[src/rtl/pc_sequencer.sv]
// Instruction sequencer that steers an external free-running program counter.
// Supports NOP/JMP/BRZ/CALL/RET/HALT with a small return-address stack and a sticky fault flag.
module pc_sequencer #(
    parameter int STACK_DEPTH = 4
) (
    input  logic                           clk,
    input  logic                           reset,
    input  logic                           start,
    input  logic [15:0]                    pc_q,
    input  logic                           instr_valid,
    input  logic [2:0]                     op,
    input  logic [15:0]                    target,
    input  logic                           cond,
    output logic                           pc_load,
    output logic [15:0]                    pc_datain,
    output logic                           fetch_req,
    output logic                           busy,
    output logic                           halted,
    output logic                           err,
    output logic [$clog2(STACK_DEPTH):0]   sp
);

    localparam int AW  = $clog2(STACK_DEPTH);
    localparam int SPW = AW + 1;

    localparam logic [2:0] OP_NOP  = 3'b000;
    localparam logic [2:0] OP_JMP  = 3'b001;
    localparam logic [2:0] OP_BRZ  = 3'b010;
    localparam logic [2:0] OP_CALL = 3'b011;
    localparam logic [2:0] OP_RET  = 3'b100;
    localparam logic [2:0] OP_HALT = 3'b101;

    typedef enum logic [2:0] {
        S_IDLE,
        S_FETCH,
        S_WAIT,
        S_EXEC,
        S_HALT
    } state_t;

    state_t      state;
    state_t      next_state;

    logic [2:0]  op_r;
    logic [15:0] target_r;
    logic        cond_r;
    logic [15:0] stack [STACK_DEPTH];

    logic            stack_full;
    logic            stack_empty;
    logic [SPW-1:0]  sp_dec;
    logic [AW-1:0]   push_idx;
    logic [AW-1:0]   pop_idx;
    logic [15:0]     stack_top;
    logic [15:0]     return_addr;
    logic            do_push;
    logic            do_pop;
    logic            fault;
    logic            halt_op;

    assign stack_full  = (sp == SPW'(STACK_DEPTH));
    assign stack_empty = (sp == '0);
    assign sp_dec      = sp - SPW'(1);
    assign push_idx    = sp[AW-1:0];
    assign pop_idx     = sp_dec[AW-1:0];
    assign stack_top   = stack[pop_idx];
    assign return_addr = pc_q + 16'd1;

    // Stack actions and faults only ever happen in the single EXEC cycle.
    always_comb begin
        do_push = 1'b0;
        do_pop  = 1'b0;
        fault   = 1'b0;
        halt_op = 1'b0;
        if (state == S_EXEC) begin
            case (op_r)
                OP_NOP, OP_JMP, OP_BRZ: ;
                OP_CALL: begin
                    do_push = !stack_full;
                    fault   = stack_full;
                end
                OP_RET: begin
                    do_pop = !stack_empty;
                    fault  = stack_empty;
                end
                OP_HALT: halt_op = 1'b1;
                default: fault = 1'b1;
            endcase
        end
    end

    always_ff @(posedge clk or posedge reset) begin
        if (reset) begin
            state <= S_IDLE;
        end else begin
            state <= next_state;
        end
    end

    always_comb begin
        next_state = state;
        case (state)
            S_IDLE:  if (start) next_state = S_FETCH;
            S_FETCH: next_state = S_WAIT;
            S_WAIT:  if (instr_valid) next_state = S_EXEC;
            S_EXEC:  next_state = (fault || halt_op) ? S_HALT : S_FETCH;
            S_HALT:  if (start && !err) next_state = S_FETCH;
            default: next_state = S_IDLE;
        endcase
    end

    always_comb begin
        pc_load   = 1'b1;
        pc_datain = pc_q;
        fetch_req = 1'b0;
        busy      = 1'b0;
        halted    = 1'b0;
        case (state)
            S_FETCH: begin
                fetch_req = 1'b1;
                busy      = 1'b1;
            end
            S_WAIT: busy = 1'b1;
            S_EXEC: begin
                busy = 1'b1;
                case (op_r)
                    OP_NOP: pc_load = 1'b0;
                    OP_JMP: pc_datain = target_r;
                    OP_BRZ: begin
                        pc_load   = cond_r;
                        pc_datain = cond_r ? target_r : pc_q;
                    end
                    OP_CALL: if (!stack_full)  pc_datain = target_r;
                    OP_RET:  if (!stack_empty) pc_datain = stack_top;
                    default: pc_datain = pc_q;
                endcase
            end
            S_HALT:  halted = 1'b1;
            default: ;
        endcase
    end

    // Instruction fields are latched only when WAIT accepts an instruction.
    always_ff @(posedge clk or posedge reset) begin
        if (reset) begin
            op_r     <= OP_NOP;
            target_r <= 16'h0000;
            cond_r   <= 1'b0;
        end else if (state == S_WAIT && instr_valid) begin
            op_r     <= op;
            target_r <= target;
            cond_r   <= cond;
        end
    end

    always_ff @(posedge clk or posedge reset) begin
        if (reset) begin
            sp  <= '0;
            err <= 1'b0;
            for (int i = 0; i < STACK_DEPTH; i++) begin
                stack[i] <= 16'h0000;
            end
        end else begin
            if (do_push) begin
                stack[push_idx] <= return_addr;
                sp              <= sp + SPW'(1);
            end else if (do_pop) begin
                sp <= sp_dec;
            end
            if (fault) begin
                err <= 1'b1;
            end
        end
    end

endmodule

[config.mk]
export PLATFORM = asap7
export DESIGN_NAME = pc_sequencer
export DESIGN_NICKNAME = d
export VERILOG_FILES = /design/src/rtl/pc_sequencer.sv
export SDC_FILE = /design/constraint.sdc
export NUM_CORES = 1
export LEC_CHECK = 0
export ABC_AREA = 1
export BUFFER_PORTS_ARGS = -buffer_cell BUFx2_ASAP7_75t_R
export CAP_MARGIN = 20
export CORE_MARGIN = 0.5
export CORE_UTILIZATION = 30
export CORNER = BC
export DETAILED_ROUTE_END_ITERATION = 12
export GPL_ROUTABILITY_DRIVEN = 0
export PLACE_DENSITY_LB_ADDON = 0.08
export SYNTH_ARGS = -nofsm -noshare
export SYNTH_HDL_FRONTEND = slang
export SYNTH_SLANG_ARGS = --single-unit
[constraint.sdc]
# times in ps, capacitances in fF
create_clock -name clk -period 340 [get_ports clk]
set_input_delay 68 -clock clk [delete_from_list [all_inputs] [get_ports clk]]
set_output_delay 68 -clock clk [all_outputs]
set_load 1 [all_outputs]
[asap7_excerpts/config.mk]
# Some lines of asap7/config.mk
# A value set with ?= is a default, which the design's own settings replace.
export DONT_USE_CELLS          = *x1p*_ASAP7* *xp*_ASAP7*
export DONT_USE_CELLS          += SDF* ICG*
export PLACE_DENSITY ?= 0.60
export MIN_ROUTING_LAYER       ?= M2
export MIN_CLK_ROUTING_LAYER   ?= M4
export MAX_ROUTING_LAYER       ?= M7
[asap7_excerpts/tech.lef]
# Some lines of asap7/lef/asap7_tech_1x_201209.lef
LAYER M1
  TYPE ROUTING ;
  DIRECTION VERTICAL ;
  PITCH 0.036 ;
  WIDTH 0.018 ;
END M1
LAYER M2
  TYPE ROUTING ;
  DIRECTION HORIZONTAL ;
  WIDTH 0.018 ;
  PITCH 0.045 0.036 ;
END M2
LAYER M3
  TYPE ROUTING ;
  DIRECTION VERTICAL ;
  PITCH 0.036 ;
  WIDTH 0.018 ;
END M3
LAYER M4
  TYPE ROUTING ;
  DIRECTION HORIZONTAL ;
  PITCH 0.048 ;
  WIDTH 0.024 ;
END M4
LAYER M5
  TYPE ROUTING ;
  DIRECTION VERTICAL ;
  PITCH 0.048 ;
  WIDTH 0.024 ;
END M5
LAYER M6
  TYPE ROUTING ;
  DIRECTION HORIZONTAL ;
  PITCH 0.064 ;
  WIDTH 0.032 ;
END M6
LAYER M7
  TYPE ROUTING ;
  DIRECTION VERTICAL ;
  PITCH 0.064 ;
  WIDTH 0.032 ;
  TYPE ROUTING ;
  DIRECTION VERTICAL ;
END M7
# Some lines of asap7/lef/asap7sc7p5t_28_R_1x_220121a.lef
SITE asap7sc7p5t
  CLASS CORE ;
  SIZE 0.054 BY 0.270 ;
END asap7sc7p5t
[asap7_excerpts/setRC.tcl]
# Some lines of asap7/setRC.tcl
# Resistance in kohm and capacitance in fF, per um of wire. Final timing uses extracted values instead.
set_layer_rc -layer M2 -resistance 4.62311E-02 -capacitance 1.84542E-01
set_layer_rc -layer M3 -resistance 3.63251E-02 -capacitance 1.53955E-01
set_layer_rc -layer M4 -resistance 2.03083E-02 -capacitance 1.89434E-01
set_layer_rc -layer M5 -resistance 1.93005E-02 -capacitance 1.71593E-01
set_layer_rc -layer M6 -resistance 1.18619E-02 -capacitance 1.76146E-01
set_layer_rc -layer M7 -resistance 1.25311E-02 -capacitance 1.47030E-01
set_wire_rc -signal -resistance 3.23151E-02 -capacitance 1.73323E-01
set_wire_rc -clock -resistance 5.13971E-02 -capacitance 1.44549E-01
[asap7_excerpts/cells.lib]
/* Parts of the Liberty data used for synthesis and timing (excerpt, values as in the source).
   Cells: for some kinds of gate, the type with the most instances after synthesis of run 1. Some
   cells of the worst setup path after synthesis of run 1 are included. Some of that path's arcs
   have their delay table, with only the index points near the path's slews and loads. Where several
   tables fit an arc's edges, the slowest sets its delay; tables that set no delay on this path are
   left out. All files have the units and conditions of the first. Everything else is left out. */
/* asap7/lib/NLDM/asap7sc7p5t_AO_RVT_FF_nldm_211120.lib.gz */
library (asap7sc7p5t_AO_RVT_FF_nldm_211120) {
  delay_model : table_lookup;
  capacitive_load_unit (1,ff);
  leakage_power_unit : "1pW";
  time_unit : "1ps";
  voltage_unit : "1V";
  nom_temperature : 0;
  nom_voltage : 0.77;
  operating_conditions (PVT_0P77V_0C) {
    process : 1;
    temperature : 0;
    voltage : 0.77;
  }
  lu_table_template (delay_template_7x7_x1) {
    variable_1 : input_net_transition;
    variable_2 : total_output_net_capacitance;
  }
  cell (AO21x1_ASAP7_75t_R) {
    area : 0.08748;
    leakage_power () {
      value : 82.0151;
    }
    pin (Y) {
      direction : output;
      function : "(A1 * A2) + (B)";
      max_capacitance : 46.08;
      timing () {
        related_pin : "A1";
        timing_sense : positive_unate;
        timing_type : combinational;
        cell_fall (delay_template_7x7_x1) {
          index_1 ("10, 20");
          index_2 ("0.72, 1.44, 2.88");
          values ( \
            "15.7496, 17.9323, 21.7202", \
            "18.6259, 20.8265, 24.6215" \
          );
        }
      }
    }
    pin (A1) {
      direction : input;
      capacitance : 0.620008;
      rise_capacitance : 0.620008;
      fall_capacitance : 0.611597;
    }
    pin (A2) {
      direction : input;
      capacitance : 0.634173;
      rise_capacitance : 0.634173;
      fall_capacitance : 0.634001;
    }
    pin (B) {
      direction : input;
      capacitance : 0.634463;
      rise_capacitance : 0.626818;
      fall_capacitance : 0.634463;
    }
  }
  cell (AOI22x1_ASAP7_75t_R) {
    area : 0.1458;
    pin (Y) {
      direction : output;
      function : "(!A1 * !B1) + (!A1 * !B2) + (!A2 * !B1) + (!A2 * !B2)";
      max_capacitance : 46.08;
      timing () {
        related_pin : "A2";
        timing_sense : negative_unate;
        timing_type : combinational;
        when : "(A1 * !B1 * B2)";
        cell_rise (delay_template_7x7_x1) {
          index_1 ("5, 10, 20");
          index_2 ("0.72, 1.44");
          values ( \
            "8.3588, 10.314", \
            "9.84388, 11.6912", \
            "12.3143, 14.6556" \
          );
        }
      }
    }
    pin (A1) {
      direction : input;
      capacitance : 1.19891;
      rise_capacitance : 1.19891;
      fall_capacitance : 1.18192;
    }
    pin (A2) {
      direction : input;
      capacitance : 1.33496;
      rise_capacitance : 1.33496;
      fall_capacitance : 1.33453;
    }
    pin (B1) {
      direction : input;
      capacitance : 1.10319;
      rise_capacitance : 1.10246;
      fall_capacitance : 1.10319;
    }
    pin (B2) {
      direction : input;
      capacitance : 1.24856;
      rise_capacitance : 1.23395;
      fall_capacitance : 1.24856;
    }
  }
}
/* asap7/lib/NLDM/asap7sc7p5t_INVBUF_RVT_FF_nldm_220122.lib.gz */
library (asap7sc7p5t_INVBUF_RVT_FF_nldm_211120) {
  lu_table_template (delay_template_7x7_x1) {
    variable_1 : input_net_transition;
    variable_2 : total_output_net_capacitance;
  }
  cell (BUFx4f_ASAP7_75t_R) {
    area : 0.11664;
    pin (Y) {
      direction : output;
      function : "A";
      max_capacitance : 184.32;
      timing () {
        related_pin : "A";
        timing_sense : positive_unate;
        timing_type : combinational;
        cell_fall (delay_template_7x7_x1) {
          index_1 ("10, 20, 40, 80");
          index_2 ("2.88, 5.76, 11.52, 23.04");
          values ( \
            "14.5053, 16.6978, 20.4654, 27.4395", \
            "17.5658, 19.7144, 23.497, 30.4303", \
            "22.1217, 24.4244, 28.3201, 35.3996", \
            "28.497, 30.9928, 35.071, 42.2038" \
          );
        }
      }
    }
    pin (A) {
      direction : input;
      capacitance : 1.08995;
      rise_capacitance : 1.08995;
      fall_capacitance : 1.08939;
    }
  }
  cell (INVx1_ASAP7_75t_R) {
    area : 0.04374;
    leakage_power () {
      value : 32.6162;
    }
    pin (Y) {
      direction : output;
      function : "!A";
      max_capacitance : 46.08;
    }
    pin (A) {
      direction : input;
      capacitance : 0.683716;
      rise_capacitance : 0.683678;
      fall_capacitance : 0.683716;
    }
  }
}
/* asap7/lib/NLDM/asap7sc7p5t_SIMPLE_RVT_FF_nldm_211120.lib.gz */
library (asap7sc7p5t_SIMPLE_RVT_FF_nldm_250407) {
  lu_table_template (delay_template_7x7) {
    variable_1 : input_net_transition;
    variable_2 : total_output_net_capacitance;
  }
  cell (AND3x1_ASAP7_75t_R) {
    area : 0.08748;
    cell_leakage_power : 64.4823;
    leakage_power () {
      value : 64.4823;
    }
    pin (Y) {
      direction : output;
      function : "(A * B * C)";
      max_capacitance : 46.08;
    }
    pin (A) {
      direction : input;
      capacitance : 0.653322;
      rise_capacitance : 0.652422;
      fall_capacitance : 0.653322;
    }
    pin (B) {
      direction : input;
      capacitance : 0.612447;
      rise_capacitance : 0.612447;
      fall_capacitance : 0.601276;
    }
    pin (C) {
      direction : input;
      capacitance : 0.645417;
      rise_capacitance : 0.645417;
      fall_capacitance : 0.633478;
    }
  }
  cell (NAND2x1_ASAP7_75t_R) {
    area : 0.08748;
    pin (Y) {
      direction : output;
      function : "(!A) + (!B)";
      max_capacitance : 46.08;
      timing () {
        related_pin : "B";
        timing_sense : negative_unate;
        timing_type : combinational;
        cell_rise (delay_template_7x7) {
          index_1 ("5, 10, 20, 40");
          index_2 ("1.44, 2.88, 5.76, 11.52");
          values ( \
            "8.31209, 12.2772, 19.9626, 35.14", \
            "9.91639, 13.8902, 21.6295, 36.8554", \
            "12.84, 17.2648, 25.0184, 40.2995", \
            "16.99, 22.7989, 31.8865, 47.2529" \
          );
        }
      }
    }
    pin (A) {
      direction : input;
      capacitance : 1.07898;
      rise_capacitance : 1.07898;
      fall_capacitance : 1.04531;
    }
    pin (B) {
      direction : input;
      capacitance : 1.08055;
      rise_capacitance : 1.07894;
      fall_capacitance : 1.08055;
    }
  }
  cell (NOR2x1_ASAP7_75t_R) {
    area : 0.08748;
    cell_leakage_power : 45.8729;
    leakage_power () {
      value : 45.8729;
    }
    pin (Y) {
      direction : output;
      function : "(!A * !B)";
      max_capacitance : 46.08;
    }
    pin (A) {
      direction : input;
      capacitance : 1.08944;
      rise_capacitance : 1.05275;
      fall_capacitance : 1.08944;
    }
    pin (B) {
      direction : input;
      capacitance : 1.10419;
      rise_capacitance : 1.10419;
      fall_capacitance : 1.10223;
    }
  }
  cell (NOR2x2_ASAP7_75t_R) {
    area : 0.1458;
    pin (Y) {
      direction : output;
      function : "(!A * !B)";
      max_capacitance : 92.16;
      timing () {
        related_pin : "A";
        timing_sense : negative_unate;
        timing_type : combinational;
        cell_fall (delay_template_7x7) {
          index_1 ("40, 80, 160");
          index_2 ("2.88, 5.76");
          values ( \
            "16.8085, 21.8272", \
            "21.8517, 28.4557", \
            "28.6913, 37.2894" \
          );
        }
      }
    }
    pin (A) {
      direction : input;
      capacitance : 2.10831;
      rise_capacitance : 2.03878;
      fall_capacitance : 2.10831;
    }
    pin (B) {
      direction : input;
      capacitance : 2.22658;
      rise_capacitance : 2.22658;
      fall_capacitance : 2.22236;
    }
  }
  cell (XOR2x2_ASAP7_75t_R) {
    area : 0.16038;
    pin (Y) {
      direction : output;
      function : "(A * !B) + (!A * B)";
      max_capacitance : 92.16;
      timing () {
        related_pin : "A";
        timing_sense : non_unate;
        timing_type : combinational;
        cell_fall (delay_template_7x7) {
          index_1 ("10, 20, 40, 80");
          index_2 ("1.44, 2.88, 5.76");
          values ( \
            "20.2846, 22.86, 27.0952", \
            "23.4707, 26.0325, 30.2648", \
            "28.8609, 31.5017, 35.8033", \
            "36.4853, 39.239, 43.6695" \
          );
        }
      }
    }
    pin (A) {
      direction : input;
      capacitance : 0.995826;
      rise_capacitance : 0.918719;
      fall_capacitance : 0.995826;
    }
    pin (B) {
      direction : input;
      capacitance : 1.08174;
      rise_capacitance : 1.08174;
      fall_capacitance : 1.0752;
    }
  }
}
/* asap7/lib/NLDM/asap7sc7p5t_SEQ_RVT_FF_nldm_220123.lib */
library (asap7sc7p5t_SEQ_RVT_FF_nldm_220123) {
  lu_table_template (delay_template_7x7) {
    variable_1 : input_net_transition;
    variable_2 : total_output_net_capacitance;
  }
  cell (DFFASRHQNx1_ASAP7_75t_R) {
    area : 0.37908;
    leakage_power () {
      value : 190.671;
    }
    pin (QN) {
      direction : output;
      function : "IQN";
      max_capacitance : 46.08;
      timing () {
        related_pin : "CLK";
        timing_sense : non_unate;
        timing_type : rising_edge;
        cell_fall (delay_template_7x7) {
          index_1 ("5, 10");
          index_2 ("1.44, 2.88, 5.76");
          values ( \
            "40.4407, 46.7566, 56.3899", \
            "41.9779, 48.2945, 57.9249" \
          );
        }
      }
    }
    pin (CLK) {
      direction : input;
      capacitance : 0.503152;
      rise_capacitance : 0.503152;
      fall_capacitance : 0.502958;
    }
    pin (D) {
      direction : input;
      capacitance : 0.623429;
      rise_capacitance : 0.623429;
      fall_capacitance : 0.620511;
    }
    pin (RESETN) {
      direction : input;
      capacitance : 0.802909;
      rise_capacitance : 0.802909;
      fall_capacitance : 0.800303;
    }
    pin (SETN) {
      direction : input;
      capacitance : 1.16446;
      rise_capacitance : 1.16211;
      fall_capacitance : 1.16446;
    }
    ff (IQN,IQNN) {
      clear : "!SETN";
      clocked_on : "CLK";
      next_state : "!D";
      preset : "!RESETN";
    }
  }
}
======== Word level (Yosys, flattened, before mapping) ========
Cells that the tools add are included.
word-level totals
  output and inout port bits .............. 24
  logic and storage cells ................. 76
  input bits .............................. 40
  register bits ........................... 91
operators by class
  multiplexer cells ....................... 31
  reduce and logical (&&, ||, !) cells .... 14
  equal/unequal tests ..................... 13
  add/subtract/negate cells ............... 3
  $lt $le $gt $ge ......................... 3
  bitwise logic cells ..................... 2
operators by type and width
  cell                   count
  $mux 16                7
  $bwmux 64              1
  $pmux 16 s4            1
  $bmux 16 s2            1
  $demux 16 s2           1
  $mux 3                 6
  $add 16x1->16 const B  1
  $pmux 3 s5             1
  $eq 3x2->1 const B     4
  $eq 3x3->1 const B     4
  $mux 1                 11
  $logic_not 3->1        3
  $eq 3x1->1 const B     2
  $ge 3x3->1 const B     2
  $ne 2x2->1 const B     3
  $not 2->3              2
  $reduce_or 4->1        1
  $add 3x1->3 const B    1
  $logic_and 1x1->1      3
  $logic_not 1->1        3
  $lt 3x1->1 const B     1
  $pmux 1 s3             1
  $reduce_and 3->1       1
  $reduce_or 3->1        1
  other kinds (4)        4

======== Logic depth before layout (Yosys ltp) ========
Gate-level depths: netlist of run 1.
  depth in word-level cells ............... 8
  mapped depth ............................ 10
  gate-level depth less buffers ........... 8

======== Worst setup path before layout of run 1 ========
Ideal clock, no wire load.
  path kind ............................... flip-flop to output port
  start ................................... reg op_r[1]
  end ..................................... out pc_datain[10]
  stages on the path, launching flop included .. 8
  arrival ................................. 191.2 ps
  required time ........................... 272.0 ps
  buffers on the path ..................... 1
  slack ................................... 80.8 ps
  path through ............................ DFFASRHQNx1 NAND2x1 XOR2x2 NAND2x1 NOR2x2 BUFx4f AO21x1 AOI22x1
between the ends
  word-level cells in the longest chain between the ends .. 3
  elaborated cells on any way between the ends .. 6
  those cells by class .................... 4 x eq/ne; 2 x mux
RTL lines
  item                                      RTL line  text
  start, declared                           44        logic [2:0] op_r;
  start signal, assigned                    150       op_r <= op;
  $eq 3x3->1, or another cell as far along  126       case (op_r)
  $pmux 16 s4 *                             126
  $mux 16 *                                 118       case (state)
  end, declared                             15        output logic [15:0] pc_datain,
Mark *: on every way between the ends. The rest lies on a longest branch, timed or not.

======== Final worst setup path of run 1 ========
  start ................................... reg sp[0]
  end ..................................... out pc_datain[5]
between the ends
  word-level cells in the longest chain between the ends .. 8
  elaborated cells on any way between the ends .. 11
  those cells by class .................... 1 x add/sub; 1 x eq/ne; 7 x mux; 1 x bitwise; 1 x reduce/logical
RTL lines
  item                                         RTL line  text
  start, declared                              20        output logic [$clog2(STACK_DEPTH):0] sp
  start signal, assigned                       166       sp <= sp + SPW'(1);
  start signal, assigned                       168       sp <= sp_dec;
  $sub 3x1->3                                  63        assign sp_dec = sp - SPW'(1);
  $not 2->3 (implied by the code)              66        assign stack_top = stack[pop_idx];
  $bmux 16 s2                                  66
  $mux 16 (implied by the code) (2 in series)  66
  $mux 16                                      134       OP_RET: if (!stack_empty) pc_datain = stack_top;
  $pmux 16 s4 *                                126
  $mux 16 *                                    118
Mark *: on every way between the ends. The rest lies on a longest branch, timed or not. The select of a mux whose other input is x is not followed.

======== Use of the excerpt's cells after synthesis of run 1 ========
cells by type
  cell                           count  total area (sq um)
  INVx1                          100    4.374
  DFFASRHQNx1                    91     34.496
  AO21x1                         65     5.686
  NOR2x1                         54     4.724
  AOI22x1                        44     6.415
  AND3x1                         37     3.237
  NAND2x1                        36     3.149
  XOR2x2                         13     2.085
  BUFx4f                         5      0.583
  NOR2x2                         2      0.292
  types not in the excerpt (22)  149    16.198
  total                          596    81.240

======== Cell delays on the worst setup path before layout of run 1 ========
Ideal clock, no wire load.
launch
  path kind ............................... flip-flop to output port
  clock arrival at the launching flip-flop .. 0.0 ps
arcs
  cell         arc        edge in and out  input slew (ps)  output load (fF)  arc delay (ps)  output arrival (ps)
  DFFASRHQNx1  CLK to QN  rise to fall     0.0              5.17              52.9            52.9
  NAND2x1      B to Y     fall to rise     37.7             2.66              21.3            74.2
  XOR2x2       A to Y     rise to fall     25.3             1.08              24.2            98.4
  NAND2x1      B to Y     fall to rise     7.9              6.40              22.6            121.0
  NOR2x2       A to Y     rise to fall     44.0             4.15              19.6            140.6
  BUFx4f       A to Y     fall to fall     22.4             7.52              21.4            162.1
  AO21x1       A1 to Y    fall to fall     13.0             1.33              18.5            180.5
  AOI22x1      A2 to Y    fall to rise     10.3             1.00              10.7            191.2
at the end point
  arrival ................................. 191.2 ps
  required time ........................... 272.0 ps
  slack ................................... 80.8 ps

==> flow_summary.ini, run 1 <==
[synthesis]
syn_area_um2 = 81.2
syn_avg_cell_area_um2 = 0.136
synth_flop_cell = DFFASRHQNx1
syn-instance-count = 596
yosys_warnings = 1
synthTopCellsByArea = DFFASRHQNx1 (42%), AOI22x1 (7.9%), AO21x1 (7.0%)
synth_top_area_cell = DFFASRHQNx1
synth.distinct_cells = 32
async_flop_share = 1.00
ys_seq_area_frac = 0.425
synth_top_cell_area_share = 0.425
synth_seq_cells = 91

[sta]
drv_slew = 0
postLayoutSetupSlackWorst_ps = 11.4
clock_skew_ps = 3.86
setup_tns_ps = 0
finalHoldViolCount = 0
fin_crit_ps = 329
fmax_mhz = 3040
setup_viol = 0
relSlewSlack = 0.422
period_share = 0.966
tightest_slew_ps = 185
rsz0062_at_grt = no

[floorplanning]
io_pins = 64
core_area_um2 = 265
fp.dieW_um = 17.5
die_h_um = 17.5
start_util = 0.306
num_rows = 60
die_area_um2 = 305

[power_and_ir_drop]
cellPowerDensity_mw_per_mm2 = 21700
pwr-share-clk = 0.126
power_uw = 2050
vdd_ir_drop_max_v = 0.00499
internal-power_uw = 1210
p_switching_uw = 837
seqPwrFrac = 0.348
p_sw_frac = 0.409
p_leak_uw = 0.0478
combPwrFrac = 0.526

[setup_path]
cp.required_ps = 272
reg2reg_depth = 8
endpoint_kind = output port
cp_max_fo = 24
crit_arrival_ps = 261
critPathKind = register to output port
critPathLaunchType = register

[finish]
final_common_cell = INVx1
final_layout_size_suffix_gt1_frac = 0.235
mostFrequentLayoutCells = INVx1 (98), DFFASRHQNx1 (91), TIEHIx1 (91)
areaGrowthSynthToFinish_pct = 16.2
nNetsFinal = 789
fin_cells = 873
fin_area_um2 = 94.4
antennaDiodeCount = 0

[hold_path]
hp-class = input port to async pin

[status]
status = finished clean

[global_routing]
grt_pass1_wl_mm = 2.81
track_usage = 0.0737
grt_max_degree = 68
grt_overflow = 0
first_global_vias = 5138

[place]
place_area_um2 = 91.2
portBuffers = 63
dpl.cell_count = 847
dpl.hpwl_mm = 1.32
pre_cts_slack_ps = 50.3

[clock_network]
clk_pin_slew_ps = 21
cts_tree = done
cts-root-buf = BUFx4
cts_made_buffers = 9
hold_buffers = 0
clk_path_buf_depth = 2
clock_latency_ps = 50
clock_sinks = 91
htreeDepth = 3

[routing]
dr.pass1.iters = 2
vias_per_cell = 6.60
vias = 5761
ant_nets = 0
drt_iter0_markers = 87
routed_wl_mm = 1.83
drc_errors = 0
wire_per_inst_um = 2.10

[flow_run]
maxCapViolations = 0
-- worst max-delay path, stage by stage (launching register included) --
cell and delay, ps:
DFFASRHQNx1 60, AND2x4 25, BUFx4f 29, AOI22x1 23
AO21x1 20, OAI21x1 9, OAI21x1 13, OAI21x1 10
BUFx2 15
-- final timing paths --
path | endpoint | startpoint | slack, ps
worst max-delay path | pc_datain[5] | sp[0] | 11
worst min-delay path | err | reset | 29
worst max register to register | stack[7] | state[0] | 93
worst min register to register | target_r[15] | target_r[15] | 48
max in group asynchronous | stack[63] | reset | 212
min in group clk | target_r[9] | target[9] | 30
-- cells in the mapped netlist, types with 4 or more instances --
| master | n |
|---|---|
| AND2x4 | 5 |
| XOR2x2 | 13 |
| AND3x1 | 37 |
| NAND2x1 | 36 |
| NAND3x1 | 7 |
| INVx1 | 100 |
| INVx3 | 4 |
| AND2x2 | 4 |
| NOR2x1 | 54 |
| AO21x1 | 65 |
| OAI21x1 | 16 |
| OA21x2 | 31 |
| BUFx6f | 6 |
| AOI22x1 | 44 |
| AO21x2 | 4 |
| BUFx2 | 20 |
| BUFx4f | 5 |
| DFFASRHQNx1 | 91 |
| NOR3x1 | 4 |
| AOI21x1 | 31 |
-- per-layer routing --
layer	part of all wire	global-route usage	vias to the layer above	routed length, µm
M5	0.017	0.0153	0	32
M2	0.46	0.193	3319	837
M6	0	0	0	0
M4	0.056	0.0159	38	102
M7	0	0	-	0
M3	0.47	0.138	240	861
M1	-	-	2164	-
-- registers in the layout, summed over array words and instances, names as in the netlist --
signal / flops
stack: 64
target_r: 16
op_r: 3
sp: 3
state: 3
cond_r: 1
err: 1
-- cells by family after synthesis --
kind of cell,count (synthesis),share of synthesized area
flops,91,0.425
xor+xnor,13,0.0257
other cells,1,0.000538
compound gates,195,0.267
simple gates,157,0.186
buf+inv,139,0.0966
-- power by group through the flow --
| stage | combinational [µW] | clock (µW) | sequential, µW |
|---|---|---|---|
| after floorplan | 901 | 0 | 707 |
| after global placement | 1020 | 0 | 729 |
| after detailed placement | 1030 | 0 | 729 |
| after CTS | 1060 | 265 | 714 |
| after global routing | 1130 | 275 | 721 |
| final | 1080 | 258 | 713 |
-- area by class of cell --
| type | count | area, µm² |
|---|---|---|
| Multi-Input combinational cell | 366 | 39.2 |
| Clock inverter | 3 | 0.248 |
| Sequential cell | 91 | 34.5 |
| Timing Repair Buffer | 83 | 6.58 |
| Tap cell | 120 | 3.50 |
| Clock buffer | 12 | 1.50 |
| Tie cell | 91 | 3.98 |
| Fill cell | 1321 | 171 |
| Inverter | 107 | 4.87 |
-- per-stage QoR --
stage	utilization	hold slack (ps)
2_1_floorplan	-	46.2
3_3_place_gp	0.344	47.7
3_5_place_dp	0.344	47.8
4_1_cts	0.353	28.5
5_1_grt	0.356	26.6
6_report	0.356	29.2
-- what timing repair did --
item	in CTS	in global routing
gates cloned	1	0
setup endpoints to repair	13	15
setup buffers	3	7
gates resized for setup	4	9
pin swaps	1	1
(Power assumes the default switching activity.)
==> run 2: changes to the inputs <==
--- a/config.mk
+++ b/config.mk
@@ -8,9 +8,9 @@
 export ABC_AREA = 1
 export BUFFER_PORTS_ARGS = -buffer_cell BUFx2_ASAP7_75t_R
 export CAP_MARGIN = 20
-export CORE_MARGIN = 0.5
-export CORE_UTILIZATION = 30
+export CORE_UTILIZATION = 40
 export CORNER = BC
+export CTS_BUF_LIST = BUFx8_ASAP7_75t_R
 export DETAILED_ROUTE_END_ITERATION = 12
 export GPL_ROUTABILITY_DRIVEN = 0
 export PLACE_DENSITY_LB_ADDON = 0.08
==> run 2 against run 1 <==
  * Sequential share of layout area grew 0.33 points
  * Design area shrank 0.90%
  * Combinational power is essentially flat
  * Die area shrank 13%
  * Clock skew shrank 0.77 ps
  * Fmax shrank 0.66%
  * Sequential power grew 0.8%
  * Clock power grew 16%
  * Largest power group unchanged
==> flow_summary.ini, run 2 (synthesis gave the netlist of run 1 again) <==
[status]
status = finished clean

[hold_path]
hp-class = input port to register

[routing]
drt_iter0_markers = 121
vias_per_cell = 6.77
dr.pass1.iters = 3
vias = 5771
ant_nets = 0
drc_errors = 0
wire_per_inst_um = 2.07
routed_wl_mm = 1.77

[floorplanning]
start_util = 0.407
die_h_um = 16.3
core_area_um2 = 199
die_area_um2 = 264
io_pins = 64
num_rows = 52
fp.dieW_um = 16.3

[power_and_ir_drop]
cellPowerDensity_mw_per_mm2 = 22100
p_switching_uw = 838
p_leak_uw = 0.0476
p_sw_frac = 0.405
internal-power_uw = 1230
vdd_ir_drop_max_v = 0.00481
pwr-share-clk = 0.145
seqPwrFrac = 0.348
combPwrFrac = 0.508

[finish]
largest-register = stack
final_layout_size_suffix_gt1_frac = 0.222
fill_cells = 1084
register_area_um2 = 34.5
nNetsFinal = 784
mostFrequentLayoutCells = INVx1 (100), DFFASRHQNx1 (91), TIEHIx1 (91)
top_regs = stack: 64 flops, target_r: 16 flops
largest_reg_flops = 64
post-route-util = 0.469
areaGrowthSynthToFinish_pct = 15.1
fin_cells = 852
antennaDiodeCount = 0
multi_input_area_um2 = 38.9
final_common_cell = INVx1

[setup_path]
cp.required_ps = 272
critPathLaunchType = register
endpoint_kind = output port
critPathKind = register to output port
crit_arrival_ps = 263
cp_max_fo = 10

[flow_run]
maxCapViolations = 0

[clock_network]
cts_tree = done
clk_pin_slew_ps = 17
cts-root-buf = BUFx8
clk_path_buf_depth = 2
clock_latency_ps = 42
cts_setup_buffers = 0
hold_buffers = 0
clock_sinks = 91
post_cts_resized = 0
htreeDepth = 3
cts_made_buffers = 9

[place]
dpl.hpwl_mm = 1.29
portBuffers = 63
dpl.cell_count = 832

[sta]
clock_skew_ps = 3.09
finalHoldViolCount = 0
setup_tns_ps = 0
drv_slew = 0
tightest_slew_ps = 123
setup_viol = 0
relSlewSlack = 0.616
fin_crit_ps = 331
period_share = 0.973
hold_ws_ps = 37.3
rsz0062_at_grt = no
fmax_mhz = 3020

[global_routing]
track_usage = 0.0832
grt_max_degree = 38
grt_overflow = 0
grt_pass1_wl_mm = 2.78
first_global_vias = 5191
[run 2: cell count changes in the layout (fill, tap and decap cells not counted), sizes merged]
cell / previous run / this run
BUF: 95 / 90
INV: 110 / 111
NOR2: 57 / 56
[run 2: power by group through the flow]
stage	registers, µW	clock network, µW	logic (µW)
2_1_floorplan	707	0	901
3_3_place_gp	728	0	1030
4_1_cts	721	304	1030
5_1_grt	727	315	1100
6_report	719	299	1050
3_5_place_dp	731	0	1030
[run 2: critical path, cell delays in order (launching register included)]
cell and delay [ps]:
DFFASRHQNx1 60, AND2x4 25, NAND2x2 11, OA211x2 23
NOR2x1 23, BUFx3 28, OA21x2 19, AOI22x1 12
BUFx2 16
[run 2: stage by stage]
stage | setup WS [ps] | power [µW] | area, µm²
global placement | 54.2 | 1760 | 90.8
global route | 0.105 | 2140 | 93.5
detailed placement | 54.7 | 1760 | 90.8
finish | 9.23 | 2070 | 93.5
CTS | 7.06 | 2060 | 93.1
floorplan | 80.8 | 1610 | 85.2
[run 2: cell type report]
class / instances / share of cell area
Clock buffer: 11 / 0.0206
Timing Repair Buffer: 79 / 0.0647
Tie cell: 91 / 0.0426
Multi-Input combinational cell: 365 / 0.415
Tap cell: 104 / 0.0324
Inverter: 107 / 0.0519
Clock inverter: 4 / 0.00343
Sequential cell: 91 / 0.369
[run 2: routing by layer]
metal,vias to the layer above,track usage,wire (µm)
M1,2153,-,-
M2,3295,0.216,777
M3,287,0.151,791
M4,36,0.0272,162
M5,0,0.0151,33
M6,0,0,0
M7,-,0,0
[run 2: path summary, 6_finish.rpt]
check | startpoint | to | slack, ps | depth (start not counted)
max | sp[0] | pc_datain[0] | 9 | 8
min | target[12] | target_r[12] | 37 | 2
max reg2reg | state[1] | stack[6] | 83 | 8
min reg2reg | target_r[13] | target_r[13] | 48 | 2
max in group asynchronous | reset | err | 211 | 3
min in group asynchronous | reset | sp[0] | 53 | 2
